File: src/rtl/serial_adder_pkg.sv
// ---------------------------------------------------------------------------
// serial_adder_pkg
//
// Shared definitions for the serial adder datapath: the operand loader
// (piso_operand_tx), its shift lanes and the result SIPO.
//
// Contents:
//   tx_state_t : loader frame state, IDLE (no frame) or SHIFT (frame active)
//   SA_WIDTH   : system default operand width for the loader and result SIPO
// ---------------------------------------------------------------------------
package serial_adder_pkg;

    typedef enum logic {
        IDLE  = 1'b0,
        SHIFT = 1'b1
    } tx_state_t;

    localparam int SA_WIDTH = 4;

endpackage : serial_adder_pkg

File: src/rtl/piso_lane.sv
// ---------------------------------------------------------------------------
// piso_lane
//
// One WIDTH-bit parallel-load, shift-right register with hold. The serial
// output is always bit 0, so the operand leaves LSB first. Zeros are shifted
// in at the top.
//
// Ports:
//   clk      in   clock, rising edge
//   reset    in   asynchronous active-high reset, clears the register
//   load     in   capture par_in (highest priority)
//   clear    in   zero the register (end of frame with no new load)
//   shift_en in   shift right by one with zero fill
//   par_in   in   WIDTH-bit parallel operand
//   ser      out  current serial bit (register bit 0)
//
// When load, clear and shift_en are all low the register holds. This is how
// a stalled stream keeps its current bit stable.
// ---------------------------------------------------------------------------
module piso_lane #(
    parameter int WIDTH = 4
) (
    input  logic             clk,
    input  logic             reset,
    input  logic             load,
    input  logic             clear,
    input  logic             shift_en,
    input  logic [WIDTH-1:0] par_in,
    output logic             ser
);

    logic [WIDTH-1:0] sr_reg;

    always_ff @(posedge clk or posedge reset) begin
        if (reset) begin
            sr_reg <= '0;
        end else if (load) begin
            sr_reg <= par_in;
        end else if (clear) begin
            sr_reg <= '0;
        end else if (shift_en) begin
            sr_reg <= {1'b0, sr_reg[WIDTH-1:1]};
        end
    end

    assign ser = sr_reg[0];

endmodule : piso_lane

File: src/rtl/piso_operand_tx.sv
// ---------------------------------------------------------------------------
// piso_operand_tx
//
// Two-lane parallel-in/serial-out operand loader for the serial adder. It
// accepts an (A, B) operand pair through a valid/ready handshake and streams
// both operands LSB first, one bit per lane on every cycle where shift=1.
// The frame strobes let the adder clear its carry on bit 0.
//
// Ports:
//   clk        in   clock, rising edge
//   reset      in   asynchronous active-high reset; any partial frame is lost
//   shift      in   stream enable, shared with the result SIPO (low = stall)
//   load_valid in   a_par/b_par carry an operand pair
//   load_ready out  a pair can be accepted at the next edge
//   a_par      in   operand A, WIDTH bits
//   b_par      in   operand B, WIDTH bits
//   a_ser      out  current A bit
//   b_ser      out  current B bit
//   bit_valid  out  a_ser/b_ser are consumed at this edge
//   first_bit  out  current bit is bit 0 of the frame (carry clear)
//   last_bit   out  current bit is bit WIDTH-1 of the frame
//   busy       out  a frame is in progress
//
// A pair offered while the last bit is being consumed loads on that same
// edge, so consecutive frames run back to back with no idle cycle. Because of
// this, load_ready depends combinationally on shift.
// ---------------------------------------------------------------------------
module piso_operand_tx
    import serial_adder_pkg::*;
#(
    parameter int WIDTH = SA_WIDTH
) (
    input  logic             clk,
    input  logic             reset,
    input  logic             shift,
    input  logic             load_valid,
    output logic             load_ready,
    input  logic [WIDTH-1:0] a_par,
    input  logic [WIDTH-1:0] b_par,
    output logic             a_ser,
    output logic             b_ser,
    output logic             bit_valid,
    output logic             first_bit,
    output logic             last_bit,
    output logic             busy
);

    localparam int CW = $clog2(WIDTH);
    localparam logic [CW-1:0] LAST_CNT = CW'(WIDTH - 1);
    localparam int LANES = 2;

    tx_state_t     state_reg;
    logic [CW-1:0] cnt_reg;

    logic accept;
    logic advance;
    logic finish;

    logic [LANES-1:0][WIDTH-1:0] lane_par;
    logic [LANES-1:0]            lane_ser;

    // Frame strobes and handshake
    assign busy       = (state_reg == SHIFT);
    assign bit_valid  = busy & shift;
    assign first_bit  = busy & (cnt_reg == '0);
    assign last_bit   = busy & (cnt_reg == LAST_CNT);
    assign load_ready = !busy | (last_bit & shift);

    assign accept  = load_valid & load_ready;
    // An accept takes priority over the end-of-frame clear, and the load
    // overrides the shift inside each lane.
    assign advance = bit_valid & !last_bit;
    assign finish  = bit_valid & last_bit & !accept;

    // Operand lanes: index 0 carries A, index 1 carries B
    assign lane_par[0] = a_par;
    assign lane_par[1] = b_par;

    generate
        for (genvar gi = 0; gi < LANES; gi++) begin : g_lane
            piso_lane #(
                .WIDTH (WIDTH)
            ) u_lane (
                .clk      (clk),
                .reset    (reset),
                .load     (accept),
                .clear    (finish),
                .shift_en (advance),
                .par_in   (lane_par[gi]),
                .ser      (lane_ser[gi])
            );
        end
    endgenerate

    assign a_ser = lane_ser[0];
    assign b_ser = lane_ser[1];

    // Frame FSM and bit counter
    always_ff @(posedge clk or posedge reset) begin
        if (reset) begin
            state_reg <= IDLE;
            cnt_reg   <= '0;
        end else if (accept) begin
            state_reg <= SHIFT;
            cnt_reg   <= '0;
        end else if (bit_valid) begin
            if (last_bit) begin
                state_reg <= IDLE;
                cnt_reg   <= '0;
            end else begin
                cnt_reg <= cnt_reg + CW'(1);
            end
        end
    end

endmodule : piso_operand_tx

File: config.mk
export PLATFORM = ihp-sg13g2
export DESIGN_NAME = piso_operand_tx
export DESIGN_NICKNAME = d
export VERILOG_FILES = /design/src/rtl/serial_adder_pkg.sv /design/src/rtl/piso_lane.sv /design/src/rtl/piso_operand_tx.sv
export SDC_FILE = /design/constraint.sdc
export NUM_CORES = 1
export LEC_CHECK = 0
export BUFFER_PORTS_ARGS = -buffer_cell sg13g2_buf_2
export CORE_AREA = 18 18 81 84
export DETAILED_ROUTE_END_ITERATION = 6
export DIE_AREA = 0 0 99 102
export GPL_ROUTABILITY_DRIVEN = 0
export GPL_TIMING_DRIVEN = 0
export MAX_ROUTING_LAYER = Metal4
export PLACE_DENSITY_LB_ADDON = 0.05
export SLEW_MARGIN = 30
export SYNTH_ARGS = -nofsm -noshare
export SYNTH_HDL_FRONTEND = slang
export SYNTH_HIERARCHICAL = 1
export SYNTH_SLANG_ARGS = --single-unit
File: constraint.sdc
create_clock -name clk -period 1.24 [get_ports clk]
set_input_delay 0.062 -clock clk [delete_from_list [all_inputs] [get_ports clk]]
set_output_delay 0.062 -clock clk [all_outputs]
set_load 0.01 [all_outputs]
== Yosys cells after proc, flatten, opt, wreduce, memory -nomap -nowiden ==
Cells that the tools add are included.

* $add $sub $neg: 1
* Eq/ne operators: 1
* Muxes and demuxes: 12
* Bitwise gates (word level): 9
* Reduce and logical (&&, ||, !) cells: 8

{| class="wikitable"
|+ Operators by type and width
! operator !! count
|-
| 2-to-1 mux 4 bit || 6
|-
| bitwise AND 1 bit || 8
|-
| 2-to-1 mux 2 bit || 3
|-
| nonzero test 2 bit || 2
|-
| logical NOT 1 bit || 3
|-
| 2-to-1 mux 1 bit || 3
|-
| nonzero test 3 bit || 1
|-
| adder 2 x 1 -> 2 bit, second input constant || 1
|-
| == test 2 bit, second input constant || 1
|-
| logical NOT 2 bit || 1
|-
| AND reduction 2 bit || 1
|-
| OR 1 bit || 1
|}

* Register bits after elaboration: 11
* Logic and storage cells: 35

== Logic depth before layout (Yosys ltp) ==
Gate-level depths: netlist of run 1.

* Depth in word-level cells: 9
* Depth in mapped cells: 5
* Mapped depth without buffers: 5

== By module ==
Netlist of run 1, hierarchy kept.

{| class="wikitable"
|+ Modules (own cells, without submodules)
! module !! instances !! cells an instance !! area each (um2)
|-
| piso_lane || 2 || 19 || 364.7
|-
| piso_operand_tx || 1 || 24 || 319.3
|}

== Worst setup path after synthesis of run 1 ==
OpenSTA, ideal clock, no wires.

* Path type: reg-to-reg
* Start point: register cnt_reg[0]
* End point: register g_lane[0].u_lane.sr_reg[0]
* Library setup time: 0.119 ns
* Arrival time: 0.888 ns
* Required time: 1.121 ns
* Path slack: 0.233 ns
* Cell stages (with the launch flop): 6
* Buffers on the path: 0
* Cells stage by stage: dfrbpq_1 > nand2_2 > o21ai_1 > and2_1 > nor2_1 > a21o_1

* Cells in the longest elaborated chain, start to end: 9
* Elaborated cells on any way between the ends: 13
* Classes of those cells: 1 x eq/ne; 2 x mux; 7 x bitwise; 3 x reduce/logical

{| class="wikitable"
|+ Ends and longest elaborated chain
! element !! RTL line !! text
|-
| from (decl) || piso_operand_tx.sv:53 || <nowiki>logic [CW-1:0] cnt_reg;</nowiki>
|-
| from (signal assigned) || piso_operand_tx.sv:111 || <nowiki>cnt_reg <= cnt_reg + CW'(1);</nowiki>
|-
| == test 2 bit * || piso_operand_tx.sv:66 || <nowiki>assign last_bit = busy & (cnt_reg == LAST_CNT);</nowiki>
|-
| bitwise AND 1 bit * || piso_operand_tx.sv:66 ||
|-
| bitwise AND 1 bit * || piso_operand_tx.sv:67 || <nowiki>assign load_ready = !busy | (last_bit & shift);</nowiki>
|-
| OR 1 bit * || piso_operand_tx.sv:67 ||
|-
| net load_ready || piso_operand_tx.sv:37 || <nowiki>output logic load_ready,</nowiki>
|-
| bitwise AND 1 bit * || piso_operand_tx.sv:69 || <nowiki>assign accept = load_valid & load_ready;</nowiki>
|-
| net accept || piso_operand_tx.sv:55 || <nowiki>logic accept;</nowiki>
|-
| logical NOT 1 bit || piso_operand_tx.sv:73 || <nowiki>assign finish = bit_valid & last_bit & !accept;</nowiki>
|-
| bitwise AND 1 bit || piso_operand_tx.sv:73 ||
|-
| 2-to-1 mux 4 bit || piso_lane.sv:39 || <nowiki>end else if (clear) begin</nowiki>
|-
| 2-to-1 mux 4 bit || piso_lane.sv:37 || <nowiki>end else if (load) begin</nowiki>
|-
| to (signal assigned) || piso_lane.sv:38 || <nowiki>sr_reg <= par_in;</nowiki>
|-
| to (signal assigned) || piso_lane.sv:42 || <nowiki>sr_reg <= {1'b0, sr_reg[WIDTH-1:1]};</nowiki>
|-
| to (decl) || piso_lane.sv:32 || <nowiki>logic [WIDTH-1:0] sr_reg;</nowiki>
|}

The timed path passes the listed nets; every way through them passes the cells marked *.
A chain may end at the register's enable or synchronous reset.

== Worst setup path after layout of run 1 ==
* Start point: register state_reg (netlist: busy)
* End point: register g_lane[0].u_lane.sr_reg[2]

* Elaborated cells on any way between the ends: 14
* Classes of those cells: 2 x mux; 8 x bitwise; 4 x reduce/logical

{| class="wikitable"
|+ RTL lines
! element !! RTL line !! text
|-
| from (decl) || piso_operand_tx.sv:52 || <nowiki>tx_state_t state_reg;</nowiki>
|-
| from (signal assigned) || piso_operand_tx.sv:101 || <nowiki>state_reg <= IDLE;</nowiki>
|-
| from (signal assigned) || piso_operand_tx.sv:104 || <nowiki>state_reg <= SHIFT;</nowiki>
|-
| from (signal assigned) || piso_operand_tx.sv:108 || <nowiki>state_reg <= IDLE;</nowiki>
|-
| bitwise AND 1 bit || piso_operand_tx.sv:66 ||
|-
| logical NOT 1 bit || piso_operand_tx.sv:72 || <nowiki>assign advance = bit_valid & !last_bit;</nowiki>
|-
| bitwise AND 1 bit * || piso_operand_tx.sv:72 ||
|-
| net advance || piso_operand_tx.sv:56 || <nowiki>logic advance;</nowiki>
|-
| nonzero test 3 bit (no line) * || - ||
|}

Marked as above.

==> results of run 1 <==
[layout make-up]
class                   instances  area (um2)  share of cell area
clock inverters                 1        5.44             0.00430
flip-flops and latches         11         539               0.426
multi-input cells              45         477               0.377
repair buffers                 21         185               0.146
clock buffers                   3        27.2              0.0215
inverters                       6        32.7              0.0258
[cells in the mapped netlist (2+ instances only)]
master,number,area share
a21o_1,6,0.073
a21oi_1,3,0.026
and2_1,9,0.078
dfrbpq_1,11,0.51
inv_1,6,0.031
mux2_1,6,0.10
nand2_1,3,0.021
nand2b_1,3,0.026
nor2_1,5,0.035
o21ai_1,4,0.035
or2_2,2,0.021
[power breakdown]
group,internal (mW),switching [mW]
combinational,0.218,0.166
clock,0.0508,0.0759
sequential,0.663,0.0576
total,0.932,0.300
[metal layers]
metal   GRT usage  vias up
Metal1          -      264
Metal2     0.0715      213
Metal3     0.0513        0
Metal4          0        0
Metal5          -        -
[cells by family after synthesis]
logic type / synth area share
buffers and inverters: 0.0311
flip-flops: 0.514
AO/OA/AOI/OAI: 0.133
AND/OR/NAND/NOR: 0.218
multiplexers: 0.104
[worst max-delay path, delay by kind of cell (launching register included)]
family	cells	cell delay (ps)
and+or+nand+nor	2	390
AOI/OAI and AO/OA	1	110
muxes	1	210
DFF	1	260
[per-stage QoR]
step / hold slack, ps / total power [mW]
after floorplan: 159 / 0.984
after global placement: 238 / 1.11
after detailed placement: 238 / 1.12
after CTS: 51.5 / 1.24
after global routing: 51.8 / 1.31
final: 52.7 / 1.23
[path summary, 6_finish.rpt]
kind / endpoint / startpoint / depth (start not counted)
worst max-delay path: g_lane[0].u_lane/sr_reg[2] / busy / 4
worst min-delay path: g_lane[1].u_lane/sr_reg[3] / b_par[3] / 3
worst max register to register: g_lane[0].u_lane/sr_reg[2] / busy / 4
worst min register to register: g_lane[0].u_lane/sr_reg[3] / g_lane[0].u_lane/sr_reg[3] / 2
max in group asynchronous: g_lane[0].u_lane/sr_reg[0] / reset / 2
min in group asynchronous: busy / reset / 2
==> results by group, run 1 <==
Final layout
  • Layout area overhead: 20.8%
  • Nets: 100
  • Diodes inserted: 0
  • Layout cell share with drive strength beyond 1: 0.276
  • Core Util, Final: 0.316
  • Max reg flops: 8
  • Cell Count, Final, Fillers Out: 87
  • Most common cell after layout, fill and taps aside: buf_2
  • Most frequent cells in the layout: 21 x buf_2, 11 x dfrbpq_1, 9 x and2_1, 7 x inv_1
  • Fillers: 283
  • Final Cell Area: 0.00127 mm2

Global routing
  • Initial antenna violation count: 0
  • Vias in the first global route: 565
  • Largest net degree at the start of global routing: 9
  • GRT Residual Overflow: 0
  • Tot GR Track Use: 0.0418
  • First-pass GRT wire length: 3190 um

Synthesis
  • Post-Synthesis Mean Instance Area: 16.9 um2
  • Number of synthesized register bits: 11
  • Syn Inst Count: 62
  • Register area share after synthesis: 0.514
  • Top_reg_cell synth: dfrbpq_1
  • Synth Cell Area: 0.00105 mm2
  • Library cells used by synthesis: 15
  • Syn_nets: 74
  • Synth Warn #: 5

Place
  • # port buffers: 18
  • Placement Cell Area: 0.00123 mm2
  • Detail Placement HPWL: 1600 um
  • Placed cell count: 82
  • Place WS: 95.5 ps

Floorplanning
  • Starting Density: 0.262
  • Core box area: 0.00401 mm2
  • TAP cells: 0
  • Top-level I/O count: 19
  • Die area: 0.0101 mm2
  • Die width: 99 um
  • Core Rows: 17
  • Die Y: 102 um

Timing
  • Fin worst setup slack: 159 ps
  • Final Max Tran Viols: 0
  • Fmax achieved: 0.925 GHz
  • Min cycle time layout: 1080 ps
  • Max-fanout violation count: 0
  • Final Hold Vio Count: 0
  • RSZ-0062 raised after global routing: no
  • Worst clock skew: 3.13 ps
  • Final setup fails: 0
  • Worst Tran Pin Value: 327 ps
  • Setup_tns: 0 ps
  • Fin crit share: 0.872
  • Slew margin rel.: 0.870

Clocking
  • CTS root buf: buf_2
  • CTS max path bufs: 2
  • Setup bufs post-CTS: 0
  • Clk slew on worst S/H paths: 70 ps
  • PostCTS Resize Cnt: 0
  • Clk Latency, worst-skew pair: 170 ps
  • CTS buffer count: 3
  • Clock sink count: 11
  • Cts hold-fix bufs: 0
  • H-Tree Depth: 1
  • TritonCTS clock tree: done

Critical path
  • Slowest CP cell: dfrbpq_1
  • Worst Path Max Fanout: 8
  • Req. time, crit path: 1300 ps
  • CP max stage delay: 260 ps
  • CP Data Arrival Time: 1140 ps
  • CP Class: flip-flop to flip-flop
  • CP Launch Type: flip-flop
  • Cell mode on critical path: and2_1
  • Worst R2R Setup Slack: 160 ps
  • Cells along the critical path: and2_1, and2_1, mux2_1, a21o_1
  • Worst Setup End Kind: flip-flop

Routing
  • DR DRC count: 0
  • DRT antenna net count: 0
  • Via-to-Cell Ratio: 5.48
  • Top Layer Used: Metal3
  • Total routed wirelength: 2020 um
  • Metal3 wire length: 985 um
  • Metal2 Wirelength: 1040 um
  • Drt pass-1 iters: 4
  • Metal4 Wirelength: 0 um
  • Vias: 477
  • Mean routed wirelength per cell: 23.3 um
  • DR iter-0 viols: 18

Pwr
  • Peak VDD IR: 0.00431 V
  • Power Density: 973 mW/mm2
  • Static leakage: 175 nW

Status
  • Status: completed

Flow run
  • Max-cap violations: 0

Min path
  • Min-Delay Path Class: input pin to flip-flop
Power figures use the tool's default switching activity.
==> run 2: changes to the inputs <==
--- a/config.mk
+++ b/config.mk
@@ -6,6 +6,8 @@
 export NUM_CORES = 1
 export LEC_CHECK = 0
 export BUFFER_PORTS_ARGS = -buffer_cell sg13g2_buf_2
+export CELL_PAD_IN_SITES_DETAIL_PLACEMENT = 0
+export CELL_PAD_IN_SITES_GLOBAL_PLACEMENT = 2
 export CORE_AREA = 18 18 81 84
 export DETAILED_ROUTE_END_ITERATION = 6
 export DIE_AREA = 0 0 99 102
@@ -13,7 +15,7 @@
 export GPL_TIMING_DRIVEN = 0
 export MAX_ROUTING_LAYER = Metal4
 export PLACE_DENSITY_LB_ADDON = 0.05
-export SLEW_MARGIN = 30
+export SLEW_MARGIN = 0
 export SYNTH_ARGS = -nofsm -noshare
 export SYNTH_HDL_FRONTEND = slang
 export SYNTH_HIERARCHICAL = 1
==> results by group, run 2 (synthesis gave the netlist of run 1 again) <==
Floorplanning
  • Top-level I/O count: 19 (unchanged)
  • Die Y: 102 um (unchanged)
  • TAP cells: 0 (unchanged)
  • Die width: 99 um (unchanged)
  • Core Rows: 17 (unchanged)
  • Starting Density: 0.262 (unchanged)
  • Die area: 0.0101 mm2 (unchanged)
  • Core box area: 0.00401 mm2 (unchanged)

Clocking
  • Clk Latency, worst-skew pair: 170 ps (about the same)
  • Clock sink count: 11 (unchanged)
  • TritonCTS clock tree: done (unchanged)
  • CTS root buf: buf_2 (unchanged)
  • CTS max path bufs: 2 (unchanged)
  • Clk slew on worst S/H paths: 80 ps (was 70 ps)
  • CTS buffer count: 3 (unchanged)
  • H-Tree Depth: 1 (unchanged)

Timing
  • Final setup fails: 0 (unchanged)
  • RSZ-0062 raised after global routing: no (unchanged)
  • Hold Slack: 41.1 ps (was 52.7 ps)
  • Final Max Tran Viols: 0 (unchanged)
  • Slew margin rel.: 0.907 (was 0.870)
  • Worst clock skew: 9.45 ps (was 3.13 ps)
  • Final Hold Vio Count: 0 (unchanged)
  • Fmax achieved: 0.889 GHz (was 0.925 GHz)
  • Worst Tran Pin Value: 233 ps (was 327 ps)
  • Min cycle time layout: 1120 ps (was 1080 ps)
  • Max-fanout violation count: 0 (unchanged)
  • Setup_tns: 0 ps (unchanged)
  • Fin crit share: 0.907 (was 0.872)

Routing
  • Metal4 Wirelength: 0 um (unchanged)
  • Total routed wirelength: 2140 um (was 2020 um)
  • DRT antenna net count: 0 (unchanged)
  • DR DRC count: 0 (unchanged)
  • Mean routed wirelength per cell: 24.8 um (was 23.3 um)
  • DR iter-0 viols: 18 (unchanged)
  • Metal2 Wirelength: 1080 um (was 1040 um)
  • Metal3 wire length: 1050 um (was 985 um)
  • Vias: 471 (was 477)
  • Via-to-Cell Ratio: 5.48 (about the same)
  • Drt pass-1 iters: 4 (unchanged)

Critical path
  • CP Data Arrival Time: 1180 ps (was 1140 ps)
  • RR Startpoint: busy (unchanged)
  • Worst Setup End Kind: flip-flop (unchanged)
  • R2r worst-path depth: 4 (unchanged)
  • CP Launch Type: flip-flop (unchanged)
  • Worst Path Max Fanout: 8 (unchanged)
  • Req. time, crit path: 1300 ps (about the same)
  • Reg-to-Reg End: g_lane[0].u_lane/sr_reg[1] (was g_lane[0].u_lane/sr_reg[2])
  • CP Class: flip-flop to flip-flop (unchanged)
  • Worst R2R Setup Slack: 120 ps (was 160 ps)

Final layout
  • Diodes inserted: 0 (unchanged)
  • Fillers: 284 (was 283)
  • Most frequent cells in the layout: 21 x buf_2, 10 x dfrbpq_1, 9 x and2_1, 7 x inv_1 (was 21 x buf_2, 11 x dfrbpq_1, 9 x and2_1, 7 x inv_1)
  • Layout area overhead: 21.3% (was 20.8%)
  • FF/Latch Area: 541 um2 (was 539 um2)
  • Max reg flops: 8 (unchanged)
  • Layout cell share with drive strength beyond 1: 0.302 (was 0.276)
  • Area of the multi-input gates: 488 um2 (was 477 um2)
  • Nets: 99 (was 100)
  • Most common cell after layout, fill and taps aside: buf_2 (unchanged)

Min path
  • Worst hold path endpoint: g_lane[1].u_lane/sr_reg[3] (unchanged)
  • Min-Delay Path Class: input pin to flip-flop (unchanged)
  • Hold depth: 3 (unchanged)
  • Worst Hold Launch: b_par[3] (unchanged)

Place
  • # port buffers: 18 (unchanged)
  • Detail Placement HPWL: 1680 um (was 1600 um)

Global routing
  • Initial antenna violation count: 0 (unchanged)
  • Largest net degree at the start of global routing: 9 (unchanged)
  • First-pass GRT wire length: 3410 um (was 3190 um)
  • GRT Residual Overflow: 0 (unchanged)
  • Tot GR Track Use: 0.0446 (was 0.0418)
  • Vias in the first global route: 544 (was 565)

Status
  • Status: completed (unchanged)

Pwr
  • Power Density: 979 mW/mm2 (was 973 mW/mm2)
  • Peak VDD IR: 0.00617 V (was 0.00431 V)
  • Static leakage: 174 nW (was 175 nW)

Flow run
  • Max-cap violations: 0 (unchanged)
## run 2: cell types whose count changed in the layout (fill, tap and decap cells not counted), sizes merged
cell,before,now
buf,24,23
## run 2: worst max-delay path by stage
stage                    start                         end  slack [ps]  cells past startpoint
finish                    busy  g_lane[0].u_lane/sr_reg[1]         120                      4
global route              busy  g_lane[1].u_lane/sr_reg[1]          10                      4
CTS                       busy  g_lane[0].u_lane/sr_reg[0]          60                      4
detailed placement  cnt_reg[0]  g_lane[1].u_lane/sr_reg[0]          80                      6
global placement    cnt_reg[0]  g_lane[0].u_lane/sr_reg[0]          50                      5
floorplan           cnt_reg[0]  g_lane[0].u_lane/sr_reg[0]         230                      5
## run 2: repair_timing
action / 4_1_cts / 5_1_grt
endpoints found under the setup margin: 0 / 6
gates resized for setup: 0 / 2
hold buffers: 0 / 0
setup buffers: 0 / 0
## run 2: area by class of cell
cell class | count | area share
repair buffers | 20 | 0.140
flip-flops and latches | 11 | 0.425
clock inverters | 1 | 0.00428
clock buffers | 3 | 0.0214
multi-input cells | 45 | 0.384
inverters | 6 | 0.0257
## run 2: per-layer routing
layer | track usage | share of wire | vias up
Metal1 | - | - | 262
Metal2 | 0.0729 | 0.51 | 209
Metal3 | 0.0576 | 0.49 | 0
Metal4 | 0 | 0 | 0
Metal5 | - | 0 | -
## run 2: worst max-delay path: stages, from the launching register on
cell	delay, ps
dfrbpq_1	270
and2_1	160
and2_1	250
mux2_1	220
a21o_1	120
## run 2: metrics by stage
| step | power, mW | instances | util | cell area [um2] | setup slack, ps |
|---|---|---|---|---|---|
| detailed placement | 1.12 | 82 | 0.306 | 1230 | 82.8 |
| global placement | 1.12 | 80 | 0.302 | 1210 | 52.8 |
| CTS | 1.25 | 86 | 0.314 | 1260 | 56.0 |
| floorplan | 0.984 | 62 | - | 1050 | 233 |
| finish | 1.24 | 86 | 0.317 | 1270 | 116 |
| global route | 1.32 | 86 | 0.317 | 1270 | 12.8 |
## run 2: power breakdown
part	switching (mW)	internal [mW]
sequential	0.0598	0.666
clock	0.0798	0.0510
combinational	0.173	0.215
total	0.313	0.932
==> run 3: changes to the inputs <==
--- a/config.mk
+++ b/config.mk
@@ -5,6 +5,7 @@
 export SDC_FILE = /design/constraint.sdc
 export NUM_CORES = 1
 export LEC_CHECK = 0
+export ABC_AREA = 1
 export BUFFER_PORTS_ARGS = -buffer_cell sg13g2_buf_2
 export CELL_PAD_IN_SITES_DETAIL_PLACEMENT = 0
 export CELL_PAD_IN_SITES_GLOBAL_PLACEMENT = 2
==> results by group, run 3 <==
Critical path
  • CP Launch Type: flip-flop (unchanged)
  • Worst R2R Setup Slack: 160 ps (was 120 ps)
  • Worst Setup End Kind: flip-flop (unchanged)
  • RR Startpoint: cnt_reg[0] (was busy)
  • CP Class: flip-flop to flip-flop (unchanged)
  • R2r worst-path depth: 9 (was 4)
  • Req. time, crit path: 1280 ps (was 1300 ps)
  • CP Data Arrival Time: 1120 ps (was 1180 ps)
  • Reg-to-Reg End: g_lane[0].u_lane/sr_reg[2] (was g_lane[0].u_lane/sr_reg[1])
  • Worst Path Max Fanout: 8 (unchanged)

Synthesis
  • Library cells used by synthesis: 11 (was 15)
  • Area contributors post-synth: dfrbpq_1 51%, nand2_1 16%, o21ai_1 6.0% (was dfrbpq_1 51%, mux2_1 10%, and2_1 7.8%)
  • Synth cell count leaders: 24 x nand2_1, 11 x dfrbpq_1, 11 x inv_1 (was 11 x dfrbpq_1, 9 x and2_1, 6 x a21o_1, 6 x inv_1, 6 x mux2_1)
  • Leading area contributor after synthesis: dfrbpq_1 (unchanged)
  • Count leader, synth: nand2_1 (was dfrbpq_1)
  • Top_reg_cell synth: dfrbpq_1 (unchanged)
  • Post-Synthesis Mean Instance Area: 13.7 um2 (was 16.9 um2)
  • Syn Inst Count: 77 (was 62)
  • Synth Warn #: 5 (unchanged)
  • Yosys top cell area share: 0.509 (was 0.514)
  • Register area share after synthesis: 0.509 (was 0.514)
  • Synth Cell Area: 0.00106 mm2 (was 0.00105 mm2)
  • Syn_nets: 89 (was 74)
  • Number of synthesized register bits: 11 (unchanged)

Clocking
  • CTS buffer count: 3 (unchanged)
  • TritonCTS clock tree: done (unchanged)
  • CTS root buf: buf_2 (unchanged)
  • Clock sink count: 11 (unchanged)
  • Cts hold-fix bufs: 0 (unchanged)
  • Clk Latency, worst-skew pair: 170 ps (about the same)
  • Clk slew on worst S/H paths: 70 ps (was 80 ps)
  • H-Tree Depth: 1 (unchanged)
  • CTS max path bufs: 2 (unchanged)

Floorplanning
  • TAP cells: 0 (unchanged)
  • Die width: 99 um (unchanged)
  • Die area: 0.0101 mm2 (unchanged)
  • Starting Density: 0.264 (was 0.262)
  • Core box area: 0.00401 mm2 (unchanged)
  • Die Y: 102 um (unchanged)
  • Core Rows: 17 (unchanged)
  • Top-level I/O count: 19 (unchanged)

Timing
  • Fmax achieved: 0.928 GHz (was 0.889 GHz)
  • Setup_tns: 0 ps (unchanged)
  • Final Hold Vio Count: 0 (unchanged)
  • Worst Tran Pin Value: 223 ps (was 233 ps)
  • Worst clock skew: 4.88 ps (was 9.45 ps)
  • Final setup fails: 0 (unchanged)
  • Final Max Tran Viols: 0 (unchanged)
  • Slew margin rel.: 0.911 (was 0.907)
  • Max-fanout violation count: 0 (unchanged)
  • Fin crit share: 0.869 (was 0.907)
  • Fin worst setup slack: 162 ps (was 116 ps)
  • RSZ-0062 raised after global routing: no (unchanged)
  • Min cycle time layout: 1080 ps (was 1120 ps)

Routing
  • Via-to-Cell Ratio: 5.05 (was 5.48)
  • Drt pass-1 iters: 3 (was 4)
  • Vias: 520 (was 471)
  • Total routed wirelength: 2110 um (was 2140 um)
  • DR iter-0 viols: 12 (was 18)
  • Mean routed wirelength per cell: 20.5 um (was 24.8 um)
  • DR DRC count: 0 (unchanged)
  • DRT antenna net count: 0 (unchanged)

Min path
  • Hold depth: 3 (unchanged)
  • Worst hold path endpoint: g_lane[0].u_lane/sr_reg[3] (was g_lane[1].u_lane/sr_reg[3])
  • Min-Delay Path Class: input pin to flip-flop (unchanged)
  • Worst Hold Launch: a_par[3] (was b_par[3])

Place
  • Detail Placement HPWL: 1720 um (was 1680 um)
  • Placed cell count: 96 (was 82)
  • Placement Cell Area: 0.00123 mm2 (about the same)
  • # port buffers: 18 (unchanged)
  • Place WS: -135 ps (was 82.8 ps)

Pwr
  • Peak VDD IR: 0.0127 V (was 0.00617 V)
  • Total power: 1.39 mW (was 1.24 mW)
  • Power Density: 1060 mW/mm2 (was 979 mW/mm2)
  • Static leakage: 170 nW (was 174 nW)

Final layout
  • Area of the multi-input gates: 459 um2 (was 488 um2)
  • Most common cell after layout, fill and taps aside: nand2_1 (was buf_2)
  • Final Cell Area: 0.00130 mm2 (was 0.00127 mm2)
  • Most frequent cells in the layout: 24 x nand2_1, 21 x buf_2, 11 x inv_1, 9 x dfrbpq_1 (was 21 x buf_2, 10 x dfrbpq_1, 9 x and2_1, 7 x inv_1)
  • Max reg flops: 8 (unchanged)
  • Layout area overhead: 23.3% (was 21.3%)
  • Nets: 116 (was 99)
  • Diodes inserted: 0 (unchanged)
  • Fillers: 292 (was 284)
  • FF/Latch Area: 543 um2 (was 541 um2)
  • Layout cell share with drive strength beyond 1: 0.301 (was 0.302)
  • Cell Count, Final, Fillers Out: 103 (was 86)

Status
  • Status: completed (unchanged)

Global routing
  • Metal4 Track Usage GR: 0 (unchanged)
  • Metal3 usage: 0.0528 (was 0.0576)
  • Initial antenna violation count: 0 (unchanged)
  • Most used routing layer: Metal2 (unchanged)
  • Metal2 Use GR: 0.0729 (unchanged)
  • Vias in the first global route: 605 (was 544)
  • First-pass GRT wire length: 3400 um (was 3410 um)
  • GRT Residual Overflow: 0 (unchanged)
  • Largest net degree at the start of global routing: 9 (unchanged)
  • Tot GR Track Use: 0.0428 (was 0.0446)

Flow run
  • Max-cap violations: 0 (unchanged)
==> run 3: cell types whose count changed in the layout (fill, tap and decap cells not counted), sizes merged, moves of 3 or more <==
cell / delta
nand2b: -3
inv: +5
nor2: +4
a21o: -6
nand2: +24
mux2: -6
a21oi: +3
o21ai: +3
and2: -9
==> run 3: stage by stage <==
step,hold WS (ps),utilization
global placement,231,0.305
global route,37.7,0.325
CTS,40.5,0.317
floorplan,161,-
finish,53.0,0.325
detailed placement,228,0.306
==> run 3: worst max-delay path by stage <==
stage                           from                          to  slack (ps)  depth (start not counted)
after floorplan           cnt_reg[0]  g_lane[0].u_lane/sr_reg[1]         140                          9
after global placement    cnt_reg[0]  g_lane[1].u_lane/sr_reg[1]         -70                          9
after detailed placement  cnt_reg[0]  g_lane[1].u_lane/sr_reg[1]        -140                         10
after CTS                 cnt_reg[1]  g_lane[0].u_lane/sr_reg[2]           1                          9
after global routing      cnt_reg[0]  g_lane[0].u_lane/sr_reg[2]          50                          9
final                     cnt_reg[0]  g_lane[0].u_lane/sr_reg[2]         160                          9
==> run 3: worst max-delay path: stages (launching register included) <==
cell,delay [ps]
dfrbpq_2,240
nand2_2,80
o21ai_1,130
nand2_2,110
inv_2,70
buf_8,90
nor2_2,60
nand2_2,70
nor2_1,40
a21oi_1,60
==> run 3: cell type report <==
type                       count  share of cell area
sequential                    11               0.416
multi-input combinational     55               0.352
timing repair buffer          22               0.160
inverter                      11              0.0473
clock buffer                   3              0.0209
clock inverter                 1             0.00417
==> run 3: report_power, final <==
part | total [mW] | switching (mW) | internal [mW]
Clock | 0.128 | 0.0768 | 0.0509
Combinational | 0.466 | 0.261 | 0.206
Sequential | 0.793 | 0.0731 | 0.720
==> run 3: repair_timing <==
| item | 4_1_cts | 5_1_grt |
|---|---|---|
| resized for setup | 2 | 4 |
| setup buffers | 1 | 2 |
| pin swaps | 1 | 2 |
| setup endpoints to repair | 8 | 8 |
==> run 3: kinds of logic (layout without fill, tap and decap cells) <==
kind of cell | count (synthesis) | in the layout | synth area share
buf+inv | 11 | 37 | 0.0566
flops | 11 | 11 | 0.509
xor+xnor | 1 | 1 | 0.0137
simple gates | 41 | 41 | 0.309
compound gates | 13 | 13 | 0.111
==> run 3: layer usage <==
layer	up-vias	routed length (um)
Metal5	-	0
Metal4	0	0
Metal3	0	950
Metal2	219	1160
Metal1	301	-
